File: src/rtl/fibo_arb_pkg.sv
// fibo_arb_pkg: shared state encoding and default sizing for the fibonacci request arbiter.
package fibo_arb_pkg;
    typedef enum logic [1:0] {IDLE, ISSUE, WAIT, RESP} state_t;
    localparam int SIZE_DEF    = 4;
    localparam int NREQ_DEF    = 4;
    localparam int TIMEOUT_DEF = 64;
    localparam int IDX_W       = $clog2(NREQ_DEF);
endpackage

File: src/rtl/fibo_rr_pick.sv
// fibo_rr_pick: combinational round-robin picker; first set request searching upward from ptr_i with wrap.
module fibo_rr_pick
    import fibo_arb_pkg::*;
#(
    parameter int NREQ = NREQ_DEF,
    parameter int IW   = IDX_W
) (
    input  logic [NREQ-1:0] req_i,
    input  logic [IW-1:0]   ptr_i,
    output logic            vld_o,
    output logic [IW-1:0]   idx_o
);
    logic [IW-1:0] j;
    always_comb begin
        vld_o = |req_i;
        idx_o = '0;
        j     = '0;
        // Walk downward so the candidate closest to the pointer is written last and wins.
        for (int k = NREQ - 1; k >= 0; k--) begin
            j = IW'((int'(ptr_i) + k) % NREQ);
            if (req_i[j]) idx_o = j;
        end
    end
endmodule

File: src/rtl/fibo_request_arbiter.sv
// fibo_request_arbiter: shares one fibonacci calculator among NREQ requesters, one job at a time, round-robin.
// Optional watchdog abort enabled by defining FIBO_TIMEOUT_EN.
module fibo_request_arbiter
    import fibo_arb_pkg::*;
#(
    parameter int NREQ    = NREQ_DEF,
    parameter int SIZE    = SIZE_DEF,
    parameter int TIMEOUT = TIMEOUT_DEF
) (
    input  logic                 CLK,
    input  logic                 RST,
    input  logic [NREQ-1:0]      REQ,
    input  logic [NREQ*SIZE-1:0] REQ_COUNT,
    output logic [NREQ-1:0]      GNT,
    output logic [NREQ-1:0]      RESP_VALID,
    output logic [SIZE-1:0]      RESP_DATA,
    output logic                 RESP_ERR,
    output logic                 BUSY,
    output logic                 CALC_START,
    output logic [SIZE-1:0]      CALC_COUNT,
    input  logic                 CALC_DONE,
    input  logic [SIZE-1:0]      CALC_DATA
);
    localparam int IW = $clog2(NREQ);

    state_t            state_q;
    logic [IW-1:0]     ptr_q, idx_q, pick_idx;
    logic              pick_vld, start_q, guard_q;
    logic [NREQ-1:0]   gnt_q, valid_q;
    logic [SIZE-1:0]   count_q, data_q, pick_cnt;

    fibo_rr_pick #(.NREQ(NREQ), .IW(IW)) u_pick (
        .req_i (REQ),
        .ptr_i (ptr_q),
        .vld_o (pick_vld),
        .idx_o (pick_idx)
    );

    assign pick_cnt = SIZE'(REQ_COUNT >> (int'(pick_idx) * SIZE));

`ifdef FIBO_TIMEOUT_EN
    localparam int TW = $clog2(TIMEOUT + 1);
    logic [TW-1:0] wdog_q;
    logic          err_q;
    assign RESP_ERR = err_q;
`else
    assign RESP_ERR = 1'b0;
`endif

    always_ff @(posedge CLK or negedge RST) begin
        if (!RST) begin
            state_q <= IDLE;
            ptr_q   <= '0;
            idx_q   <= '0;
            start_q <= 1'b0;
            guard_q <= 1'b0;
            gnt_q   <= '0;
            valid_q <= '0;
            count_q <= '0;
            data_q  <= '0;
`ifdef FIBO_TIMEOUT_EN
            wdog_q  <= '0;
            err_q   <= 1'b0;
`endif
        end else begin
            unique case (state_q)
                IDLE: if (pick_vld) begin
                    state_q <= ISSUE;
                    idx_q   <= pick_idx;
                    gnt_q   <= NREQ'(1) << pick_idx;
                    start_q <= 1'b1;
                    count_q <= pick_cnt;
                end
                ISSUE: begin
                    state_q <= WAIT;
                    start_q <= 1'b0;
                    guard_q <= 1'b1;
`ifdef FIBO_TIMEOUT_EN
                    wdog_q  <= '0;
`endif
                end
                WAIT: begin
                    // The guard cycle masks a DONE left high by the previous job.
                    guard_q <= 1'b0;
`ifdef FIBO_TIMEOUT_EN
                    wdog_q  <= wdog_q + 1'b1;
`endif
                    if (!guard_q && CALC_DONE) begin
                        state_q <= RESP;
                        valid_q <= gnt_q;
                        data_q  <= CALC_DATA;
                    end
`ifdef FIBO_TIMEOUT_EN
                    else if (int'(wdog_q) + 1 >= TIMEOUT) begin
                        state_q <= RESP;
                        valid_q <= gnt_q;
                        data_q  <= '0;
                        err_q   <= 1'b1;
                    end
`endif
                end
                RESP: begin
                    state_q <= IDLE;
                    gnt_q   <= '0;
                    valid_q <= '0;
                    ptr_q   <= (int'(idx_q) == NREQ - 1) ? '0 : idx_q + 1'b1;
`ifdef FIBO_TIMEOUT_EN
                    err_q   <= 1'b0;
`endif
                end
            endcase
        end
    end

    assign GNT        = gnt_q;
    assign RESP_VALID = valid_q;
    assign RESP_DATA  = data_q;
    assign BUSY       = state_q != IDLE;
    assign CALC_START = start_q;
    assign CALC_COUNT = count_q;
endmodule
File: config.mk
export PLATFORM = asap7
export DESIGN_NAME = fibo_request_arbiter
export DESIGN_NICKNAME = d
export VERILOG_FILES = /design/src/rtl/fibo_arb_pkg.sv /design/src/rtl/fibo_rr_pick.sv /design/src/rtl/fibo_request_arbiter.sv
export SDC_FILE = /design/constraint.sdc
export NUM_CORES = 1
export LEC_CHECK = 0
export BUFFER_PORTS_ARGS = -buffer_cell BUFx3_ASAP7_75t_R
export CAP_MARGIN = 20
export CORE_MARGIN = 2.5
export CORE_UTILIZATION = 25
export CORNER = TC
export DETAILED_ROUTE_END_ITERATION = 8
export PLACE_DENSITY_LB_ADDON = 0.12
export SETUP_SLACK_MARGIN = 5.0
export SLEW_MARGIN = 15
export SYNTH_ARGS = -nofsm -noshare
export SYNTH_HDL_FRONTEND = slang
export SYNTH_SLANG_ARGS = --single-unit
File: constraint.sdc
# times in ps, capacitances in fF
create_clock -name CLK -period 290 [get_ports CLK]
set_clock_uncertainty 15 [all_clocks]
set_input_delay 29 -clock CLK [delete_from_list [all_inputs] [get_ports CLK]]
set_output_delay 29 -clock CLK [all_outputs]
set_load 2 [all_outputs]
Word-level counts from Yosys, hierarchy flattened. Cells that the tools add are included.

Flip-flop bits (word level): 24. Input bits: 27.

Add/subtract/negate cells: 4. Order comparisons: 4. Eq/ne operators: 6. Shift-type cells: 2. Mux-type cells: 23. Reductions and logical operators: 15.

Operator list (number): $pmux W4 S2 (2); $shr A16 B4 Y4 (1); $mux W2 (7); $lt A2 B3 Y1 const B (4); $reduce_and A2 Y1 (6); $reduce_bool A2 Y1 (5); $bmux W1 S2 (4); $mux W4 (2); $pmux W2 S4 (1); $mux W1 (5); $add A2 B1 Y2 const B (2); $add A2 B2 Y2 const B (2); $eq A2 B1 Y1 const B (2); $eq A2 B2 Y1 const B (2); $ne A2 B2 Y1 const B (2); $pmux W1 S2 (2); $reduce_or A4 Y1 (1); $shl A1 B2 Y4 const A (1); $logic_not A2 Y1 (1); $logic_and A1 B1 Y1 (1); $logic_not A1 Y1 (1).

Depth between registers and ports, before layout. Gate-level depths: netlist of the first run.

Depth after elaboration: 10. Gate-level depth with buffers: 6. Mapped depth without buffers: 5.

Modules after synthesis. Synthesis of the first run repeated with hierarchy kept, for this count alone.

Cells, all modules: 142. Area, all modules: 20.077 um2.

Modules (own cells, without submodules): fibo_request_arbiter (instances 1, cells an instance 127, area each 18.750 um2, sequential area each 9.098 um2); fibo_rr_pick (instances 1, cells an instance 15, area each 1.327 um2, sequential area each 0.000 um2).

Worst setup path after synthesis of the first run. Ideal clock, no wire load.

Path type: register -> register. Start point: register ptr_q[1]. End point: register count_q[0] (netlist: CALC_COUNT[0]). Arrival time: 263.6 ps. Data required time: 266.5 ps. Path slack: 2.9 ps. Stages on the path, launching flop included: 7. Buffers on the path: 1. Period minus slack after synthesis: 287.1 ps. Cells stage by stage: DFFASRHQNx1 AND2x2 OR3x1 OR4x1 BUFx6f AO221x1 OA211x2.

Word-level cells in the longest chain between the ends: 8. Elaborated cells on any way between the ends: 16.

RTL lines: from (decl) (RTL line fibo_request_arbiter.sv:27) `logic [IW-1:0] ptr_q, idx_q, pick_idx;`; from (signal assigned) (RTL line fibo_request_arbiter.sv:106) `ptr_q <= (int'(idx_q) == NREQ - 1) ? '0 : idx_q + 1'b1;`; $add A2 B2 Y2 (RTL line fibo_rr_pick.sv:20) `j = IW'((int'(ptr_i) + k) % NREQ);`; $bmux W1 S2 (RTL line fibo_rr_pick.sv:21) `if (req_i[j]) idx_o = j;`; $mux W1 (implied by the code) (RTL line fibo_rr_pick.sv:21); $mux W2 (3 in a row) (RTL line fibo_rr_pick.sv:21); $mux W2 * (RTL line fibo_rr_pick.sv:21); $shr A16 B4 Y4 * (RTL line fibo_request_arbiter.sv:39) `assign pick_cnt = SIZE'(REQ_COUNT >> (int'(pick_idx) * SIZE));`; to (signal assigned) (RTL line fibo_request_arbiter.sv:72) `count_q <= pick_cnt;`; to (decl) (RTL line fibo_request_arbiter.sv:30) `logic [SIZE-1:0] count_q, data_q, pick_cnt;`.

Every way passes the cells marked *; elsewhere a longest branch is shown, timed or not. The select of a mux whose other input is x is not followed. A chain may end at the register's enable or synchronous reset.

Worst setup path in the final report of the first run.
Start point: register ptr_q[1]. End point: register count_q[3] (netlist: CALC_COUNT[3]).

The elaborated chain is that of the path after synthesis.

==> impl_metrics.json, run 1 <==
{
  "place_inst": 271,
  "rrSetupSlack_ps": 10,
  "yosysSeqAreaShare": 0.457,
  "drtIter0Drc": 86,
  "power.total_w": 0.000550,
  "timing.slew.headroom": 0.668,
  "die_h_um": 13.9,
  "wl_m4_um": 48,
  "setup-tns-final_ps": 0,
  "path_max_fanout": 5,
  "stdcell_count": 284,
  "area_growth_pct": 38.4,
  "power.density_nw_per_um2": 20000,
  "worstSetupPathType": "reg -> reg",
  "wl_per_cell_um": 1.74,
  "rows": 32,
  "grt_start_max_net_pins": 25,
  "drive_gt1_frac": 0.432,
  "drv_cap": 0,
  "clkTransAtPathRegs_ps": 42,
  "synth_cell_types": 32,
  "max_freq_mhz": 3580,
  "dr_wl_m3_um": 207,
  "overflow": 0,
  "drtAntennaViolNets": 0,
  "nFillCells": 410,
  "critPathRequiredTime_ps": 321,
  "rsz0062_at_grt": "yes",
  "fin_area_sq_um": 27.6,
  "grt_pass1_vias": 1443,
  "yosys_register_bits": 24,
  "io_buffers": 44,
  "num_vias": 1528,
  "cts_tree": "built",
  "dpl-instance-area_sq_um": 26.5,
  "netlist_area_sq_um": 19.9,
  "crit_path_start_kind": "flop",
  "routed_wl_um": 495,
  "final_cell_mix": "53 x BUFx3, 26 x INVx1, 24 x DFFASRHQNx1, 24 x TIEHIx1, 15 x AND2x2",
  "status": "completed",
  "avgViaCountPerCell": 5.38,
  "slew_viol_final": 0,
  "finalWeightedCongestion": 0.516,
  "p_leak_nw": 19.1,
  "grtUsageTotal": 0.0312,
  "finalSetupViolCount": 0,
  "htreeDepth": 1,
  "fp.dieW_um": 13.9,
  "yosysWarningCount": 1,
  "start_util": 0.260,
  "drc_errors": 0,
  "nets": 248,
  "worstSkewPairLatency_ps": 50,
  "dr.pass1.iters": 4,
  "irDropWorstVdd_mv": 3.35,
  "clock-sinks": 24,
  "wl_m2_um": 202,
  "synthTopCellsByArea": "DFFASRHQNx1 46%, AND2x2 6.6%, AO221x1 6.6%",
  "synth_top_area_share": 0.457,
  "ios": 46,
  "synth_top_cell_by_area": "DFFASRHQNx1",
  "hold_path.class": "in -> reg",
  "post-route-min-period_ps": 280,
  "cts_buffer_depth": 2,
  "worstSetupEndpointType": "flop",
  "diodes": 0,
  "cts_buffers": 3,
  "arrival_ps": 310,
  "die_area_sq_um": 194,
  "cts_root_buf": "BUFx2",
  "grt_pass1_wl_um": 774,
  "final_common_cell": "BUFx3",
  "avgSynthCellArea_sq_um": 0.142,
  "synthCells": 140,
  "finalHoldViolations": 0,
  "finalCritPeriodShare": 0.964,
  "tightestPinTransition_ps": 106,
  "core_area_sq_um": 76.5,
  "place.detailed.hpwl_um": 411
}
-- cells in the mapped netlist (all sizes together) --
library cell / instances
MAJ: 1
AOI22: 1
TIEHI: 1
NOR3: 1
AO32: 2
AO31: 1
OA21: 2
AO21: 9
OAI22: 4
OAI21: 3
AO221: 9
AND3: 5
OR4: 3
OR3: 6
NOR2: 2
DFFASRHQN: 24
NAND3: 1
BUF: 7
TIELO: 1
XOR2: 2
AOI21: 1
OA211: 4
AND4: 2
INV: 26
AND2: 15
OR2: 2
NAND2: 5
-- cell families (layout without fill, tap and decap cells) --
family	after synthesis	in the layout	synth area share
fa+ha+maj	1	1	0.00659
buf+inv	33	90	0.0959
simple gates	42	42	0.198
xor+xnor	2	2	0.0161
compound gates	36	36	0.223
flops	24	24	0.457
other cells	2	25	0.00439
-- timing repair --
action                                 CTS  global route
setup endpoints to repair                0             5
gates resized for setup                  0             1
hold buffers                             6             1
setup buffers                            0             2
endpoints found under the hold margin   28             3
-- where the power goes --
part	switching [W]	total, W	internal [W]
registers	0.0000310	0.000186	0.000155
logic	0.000151	0.000312	0.000161
clock network	0.0000292	0.0000514	0.0000223
total	0.000211	0.000550	0.000339
-- critical path: stages, from the launching register on --
cell	delay [ps]
DFFASRHQNx1	80
AND2x2	31
OR3x1	30
OR4x1	48
AO221x1	35
OA211x2	35
-- path summary, 6_finish.rpt --
kind	from	endpoint	cells after the start
worst max-delay path	ptr_q[1]	CALC_COUNT[3]	5
worst min-delay path	CALC_DONE	RESP_VALID[1]	4
worst max register to register	ptr_q[1]	CALC_COUNT[3]	5
worst min register to register	GNT[0]	RESP_VALID[0]	1
max in group asynchronous	RST	CALC_COUNT[1]	4
min in group asynchronous	RST	RESP_DATA[2]	4
-- flip-flops by register name, summed over array words and instances (netlist names) --
| name | cells |
|---|---|
| RESP_VALID | 4 |
| GNT | 4 |
| idx_q | 2 |
| guard_q | 1 |
| RESP_DATA | 4 |
| ptr_q | 2 |
| CALC_COUNT | 4 |
| state_q | 2 |
| CALC_START | 1 |
-- area by class of cell --
| class | count | area (sq um) | share of cell area |
|---|---|---|---|
| flip-flops and latches | 24 | 9.10 | 0.330 |
| multi-input cells | 81 | 8.84 | 0.320 |
| repair buffers | 60 | 5.15 | 0.187 |
| well taps | 64 | 1.87 | 0.0677 |
| inverters | 26 | 1.14 | 0.0412 |
| tie cells | 25 | 1.09 | 0.0397 |
| clock buffers | 4 | 0.394 | 0.0143 |
-- metrics by stage --
step / hold slack [ps] / worst slack, ps / util
floorplan: -7.16 / 5.99 / -
global placement: 24.7 / 17.8 / 0.346
detailed placement: 24.9 / 13.7 / 0.346
CTS: 0.278 / 5.64 / 0.357
global route: 1.98 / 0.679 / 0.360
finish: 0.564 / 10.4 / 0.360
-- layer usage --
metal / vias to the layer above / global-route usage / part of all wire
M3: 74 / 0.0524 / 0.42
M6: 0 / 0 / 0
M1: 611 / - / -
M5: 0 / 0.0172 / 0.073
M4: 28 / 0.0163 / 0.097
M2: 815 / 0.0683 / 0.41
M7: - / 0 / 0
Note: power is estimated with default switching activity, not from simulation.
==> run 2, diff against run 1 <==
SYNTH_HIERARCHICAL = 1   (was default)
SYNTH_MINIMUM_KEEP_SIZE = 0   (was default)
clock period = 251 ps   (was 290 ps; I/O delays follow)
==> impl_metrics.json, run 2 <==
{
  "cts_tree": "built",
  "grtUsageTotal": 0.0309,
  "irDropWorstVdd_mv": 3.88,
  "area_growth_pct": 41.8,
  "htreeDepth": 1,
  "netlist_area_sq_um": 20.1,
  "finalCritPeriodShare": 1.20,
  "final_cell_mix": "54 x BUFx3, 25 x INVx1, 24 x DFFASRHQNx1, 24 x TIEHIx1",
  "min_from": "CALC_DATA[2]",
  "clkTransAtPathRegs_ps": 45,
  "status": "finished, violations left",
  "power.density_nw_per_um2": 23600,
  "postSynth.asyncResetShare": 1.00,
  "rsz0062_at_grt": "yes",
  "rrSetupSlack_ps": -51,
  "violations": "negative setup slack",
  "nets": 255,
  "finalWeightedCongestion": 0.506,
  "routed_wl_um": 495,
  "worstSetupPathType": "reg -> reg",
  "yosysSeqAreaShare": 0.453,
  "arrival_ps": 326,
  "hold_path.class": "in -> reg",
  "grt_pass1_wl_um": 768,
  "drc_errors": 0,
  "critPathRequiredTime_ps": 276,
  "grt_pass1_vias": 1457,
  "synthCells": 142,
  "holdPathEnd": "RESP_DATA[2]",
  "clock-sinks": 24,
  "synthTopCellsByArea": "DFFASRHQNx1 45%, OAI22x1 5.8%, INVx1 5.7%",
  "grt_start_max_net_pins": 25,
  "synth-main-ff-cell": "DFFASRHQNx1",
  "ios": 46,
  "reg2reg_from": "ptr_q[1]",
  "synth_top_cell_by_area": "DFFASRHQNx1",
  "num_vias": 1501,
  "io_buffers": 44,
  "dr.pass1.iters": 2,
  "fin_area_sq_um": 28.5,
  "finalSetupViolCount": 9,
  "timing.final.ws_setup_ps": -50.6,
  "p_leak_nw": 19.9,
  "post-route-min-period_ps": 302,
  "diodes": 0,
  "overflow": 0,
  "cts_buffer_depth": 2,
  "fp.dieW_um": 14.0,
  "intPower_w": 0.000404,
  "yosysWarningCount": 33,
  "stdcell_count": 291,
  "path_max_fanout": 8,
  "switchingPower_w": 0.000269,
  "drtAntennaViolNets": 0,
  "hold_ws_ps": 4.49,
  "min_path_cells": 4,
  "yosys_register_bits": 24,
  "start_util": 0.261,
  "power_frac_comb": 0.607,
  "die_area_sq_um": 195,
  "pwr-share-seq": 0.317,
  "worstSkewPairLatency_ps": 51,
  "reg2reg_to": "CALC_COUNT[0]",
  "crit_path_start_kind": "flop",
  "synth_cell_types": 29,
  "synth.most_common_cell": "INVx1",
  "place.detailed.hpwl_um": 405,
  "synth_top_area_share": 0.453,
  "avgViaCountPerCell": 5.16,
  "drive_gt1_frac": 0.485,
  "sw_frac_of_total": 0.400,
  "cts_buffers": 3,
  "drv_cap": 0,
  "core_area_sq_um": 77.0,
  "final_common_cell": "BUFx3",
  "avgSynthCellArea_sq_um": 0.141,
  "post-route-util": 0.370,
  "rows": 32,
  "place_inst": 277,
  "dpl-instance-area_sq_um": 27.2,
  "die_h_um": 14.0,
  "power.total_w": 0.000673,
  "max_freq_mhz": 3320,
  "cts_root_buf": "BUFx2",
  "finalHoldViolations": 0,
  "wl_per_cell_um": 1.70,
  "ff2ff_path_depth": 8,
  "clockPowerShare": 0.075,
  "slew_viol_final": 0,
  "ys_top_cells_by_count": "26 x INVx1, 24 x DFFASRHQNx1, 12 x AND2x2, 12 x AO21x1, 12 x NAND2x1",
  "tightestPinTransition_ps": 112,
  "timing.slew.headroom": 0.650,
  "drtIter0Drc": 23,
  "worstSetupEndpointType": "flop"
}
run 2: cell types whose count changed after synthesis, sizes merged, moves of 4 or more:
| cell | previous run | this run |
|---|---|---|
| OAI22 | 4 | 8 |
| NAND2 | 5 | 12 |
| OR3 | 6 | 2 |
| AO21 | 9 | 16 |
| AO211 | 0 | 4 |
| AO221 | 9 | 0 |
| AND3 | 5 | 1 |
run 2: power by group through the flow:
stage	Clock [W]	Combinational, W	Sequential (W)
2_1_floorplan	0	0.000292	0.000215
3_5_place_dp	0	0.000397	0.000219
3_3_place_gp	0	0.000398	0.000219
5_1_grt	0.0000555	0.000433	0.000216
4_1_cts	0.0000532	0.000408	0.000214
6_report	0.0000506	0.000409	0.000214
run 2: area by class of cell:
class	instances	area, sq um
clock buffers	3	0.219
clock inverters	1	0.0729
fillers	400	48.5
inverters	29	1.37
multi-input cells	80	9.00
flip-flops and latches	24	9.10
well taps	64	1.87
tie cells	25	1.09
repair buffers	65	5.74
run 2: stage by stage:
| stage | setup WS, ps | setup TNS (ps) |
|---|---|---|
| final | -50.6 | -380 |
| after global routing | -58.3 | -444 |
| after CTS | -52.2 | -376 |
| after global placement | -50.4 | -353 |
| after detailed placement | -54.2 | -373 |
| after floorplan | -51.0 | -302 |
run 2: how the worst max path moves through the flow:
stage	start	endpoint	slack, ps	depth (start not counted)
2_1_floorplan	ptr_q[1]	CALC_COUNT[0]	-51	9
5_1_grt	ptr_q[1]	CALC_COUNT[0]	-58	8
6_report	ptr_q[1]	CALC_COUNT[0]	-51	8
3_3_place_gp	ptr_q[1]	CALC_COUNT[0]	-50	8
3_5_place_dp	ptr_q[1]	CALC_COUNT[0]	-54	8
4_1_cts	ptr_q[1]	CALC_COUNT[3]	-52	8
run 2: routing by layer:
layer  wire length (um)  vias to the layer above  global-route usage
M7                    0                        -                   0
M6                    0                        0                   0
M5                   40                        0              0.0190
M4                   58                       24              0.0200
M3                  195                       57              0.0510
M2                  201                      808              0.0635
M1                    -                      612                   -
run 2: worst max-delay path, stage by stage, from the launching register on:
cell	delay [ps]
DFFASRHQNx1	72
INVx2	21
INVx3	10
OR3x1	27
OA211x2	48
INVx3	23
AO211x2	32
OA211x2	26
AO21x2	16
run 2: logic make-up (layout without fill, tap and decap cells):
family,after synthesis,in the layout,synth area share
AOI/OAI and AO/OA,45,45,0.276
DFF,24,24,0.453
xor gates and xnor gates,2,2,0.0160
and+or+nand+nor,32,32,0.141
adders and majority gates,1,1,0.00654
buffers and inverters,36,98,0.103
other,2,25,0.00436
run 2: timing repair:
item / in CTS / in global routing
setup buffers: 1 / 1
pin swaps: 0 / 6
setup endpoints to repair: 10 / 10
endpoints found under the hold margin: 32 / 0
resized for setup: 2 / 3
hold buffers: 8 / 0
==> run 3, diff against run 2 <==
RECOVER_POWER = 100   (was default)
==> impl_metrics.json, run 3 (synthesized netlist as in run 2, its figures left out) <==
{
  "worstSkewPairLatency_ps": 51,
  "pre_cts_slack_ps": -54.2,
  "cts_buffers": 3,
  "place.detailed.hpwl_um": 405,
  "grt_start_max_net_pins": 25,
  "timing.final.ws_setup_ps": -50.6,
  "core_area_sq_um": 77.0,
  "overflow": 0,
  "rows": 32,
  "slowest_delay_ps": 72,
  "grt_pass1_wl_um": 768,
  "slew_viol_final": 0,
  "min_from": "CALC_DATA[2]",
  "die_h_um": 14.0,
  "grt_pass1_vias": 1457,
  "min_path_cells": 4,
  "worstSetupEndpointType": "flop",
  "clkTransAtPathRegs_ps": 45,
  "rrSetupSlack_ps": -51,
  "avgViaCountPerCell": 5.15,
  "holdPathEnd": "RESP_DATA[2]",
  "power.density_nw_per_um2": 23300,
  "cts_tree": "built",
  "drtAntennaViolNets": 0,
  "crit_path_start_kind": "flop",
  "drive_gt1_frac": 0.485,
  "routed_wl_um": 495,
  "arrival_ps": 326,
  "drc_errors": 0,
  "m2_usage": 0.0635,
  "finalHoldViolations": 0,
  "stdcell_count": 291,
  "drv_cap": 0,
  "busiest_layer": "M2",
  "fp.dieW_um": 14.0,
  "io_buffers": 44,
  "hold_path.class": "in -> reg",
  "ios": 46,
  "max_freq_mhz": 3320,
  "worstSetupPathType": "reg -> reg",
  "ff2ff_path_depth": 8,
  "reg2reg_to": "CALC_COUNT[0]",
  "reg2reg_from": "ptr_q[1]",
  "num_vias": 1498,
  "final_common_cell": "BUFx3",
  "finalCritPeriodShare": 1.20,
  "finalSetupViolCount": 9,
  "critPathRequiredTime_ps": 276,
  "post-route-min-period_ps": 302,
  "grt_util_m4": 0.0200,
  "final_cell_mix": "34 x BUFx3, 31 x BUFx2, 25 x INVx1",
  "rsz0062_at_grt": "yes",
  "place_inst": 277,
  "p_leak_nw": 19.1,
  "die_area_sq_um": 195,
  "start_util": 0.261,
  "wl_per_cell_um": 1.70,
  "irDropWorstVdd_mv": 3.84,
  "crit_start": "ptr_q[1]",
  "finalWeightedCongestion": 0.506,
  "area_growth_pct": 40.3,
  "cts_root_buf": "BUFx2",
  "nets": 255,
  "violations": "negative setup slack",
  "htreeDepth": 1,
  "clock-sinks": 24,
  "timing.slew.headroom": 0.654,
  "grtUsageTotal": 0.0309,
  "drtIter0Drc": 23,
  "dr.pass1.iters": 2,
  "nFillCells": 409,
  "m3_usage": 0.0510,
  "cp_slowest_cell": "DFFASRHQNx1",
  "diodes": 0,
  "tightestPinTransition_ps": 111,
  "cts_buffer_depth": 2,
  "path_cells": "INVx2 -> INVx3 -> OR3x1 -> OA211x2 -> INVx3 -> AO211x2 -> OA211x2 -> AO21x2",
  "status": "finished, violations left",
  "post-route-util": 0.366,
  "path_max_fanout": 8
}
-- run 3: cell count changes in the layout (fill, tap and decap cells not counted) --
cell and delta:
BUFx2 +20, BUFx3 -20
-- run 3: power by group --
group	internal, W	switching [W]
logic	0.000197	0.000196
clock network	0.0000142	0.0000366
registers	0.000178	0.0000353
total	0.000390	0.000268
-- run 3: worst max path at each step --
stage / depth (start not counted) / endpoint / slack (ps)
6_report: 8 / CALC_COUNT[0] / -51
5_1_grt: 8 / CALC_COUNT[0] / -58
4_1_cts: 8 / CALC_COUNT[3] / -52
3_5_place_dp: 8 / CALC_COUNT[0] / -54
3_3_place_gp: 8 / CALC_COUNT[0] / -50
2_1_floorplan: 9 / CALC_COUNT[0] / -51
-- run 3: worst max-delay path: cells and delay by family, from the launching register on --
family	cells	cell delay (ps)
AOI/OAI and AO/OA	4	121
buffers and inverters	3	53
DFF	1	72
and+or+nand+nor	1	27
-- run 3: what timing repair did --
item / 4_1_cts / 5_1_grt
setup endpoints to repair: 10 / 10
hold buffers: 8 / 0
resized for setup: 2 / 3
hold endpoints to repair: 32 / 0
pin swaps: 0 / 6
cloned: 0 / 0
setup buffers: 1 / 1
-- run 3: cell type report --
class	count	area, sq um	area share
clock buffer	3	0.219	0.00776
clock inverter	1	0.0729	0.00259
inverter	29	1.37	0.0487
multi-input combinational	80	9.00	0.319
sequential	24	9.10	0.323
tap	64	1.87	0.0663
tie	25	1.09	0.0388
timing repair buffer	65	5.45	0.194
-- run 3: routing by layer --
layer  vias up  wire length (um)
M5           0                42
M1         612                 -
M2         807               203
M4          24                56
M3          55               193
M7           -                 0
M6           0                 0
-- run 3: per-stage QoR --
stage / hold WS, ps / TNS, ps / cell area (sq um) / total power, W
2_1_floorplan: -11.1 / -302 / 21.2 / 0.000507
3_3_place_gp: 20.6 / -353 / 27.2 / 0.000617
3_5_place_dp: 21.1 / -373 / 27.2 / 0.000617
4_1_cts: 1.98 / -376 / 28.2 / 0.000675
5_1_grt: 0.0146 / -445 / 28.2 / 0.000689
6_report: 4.28 / -379 / 28.2 / 0.000657
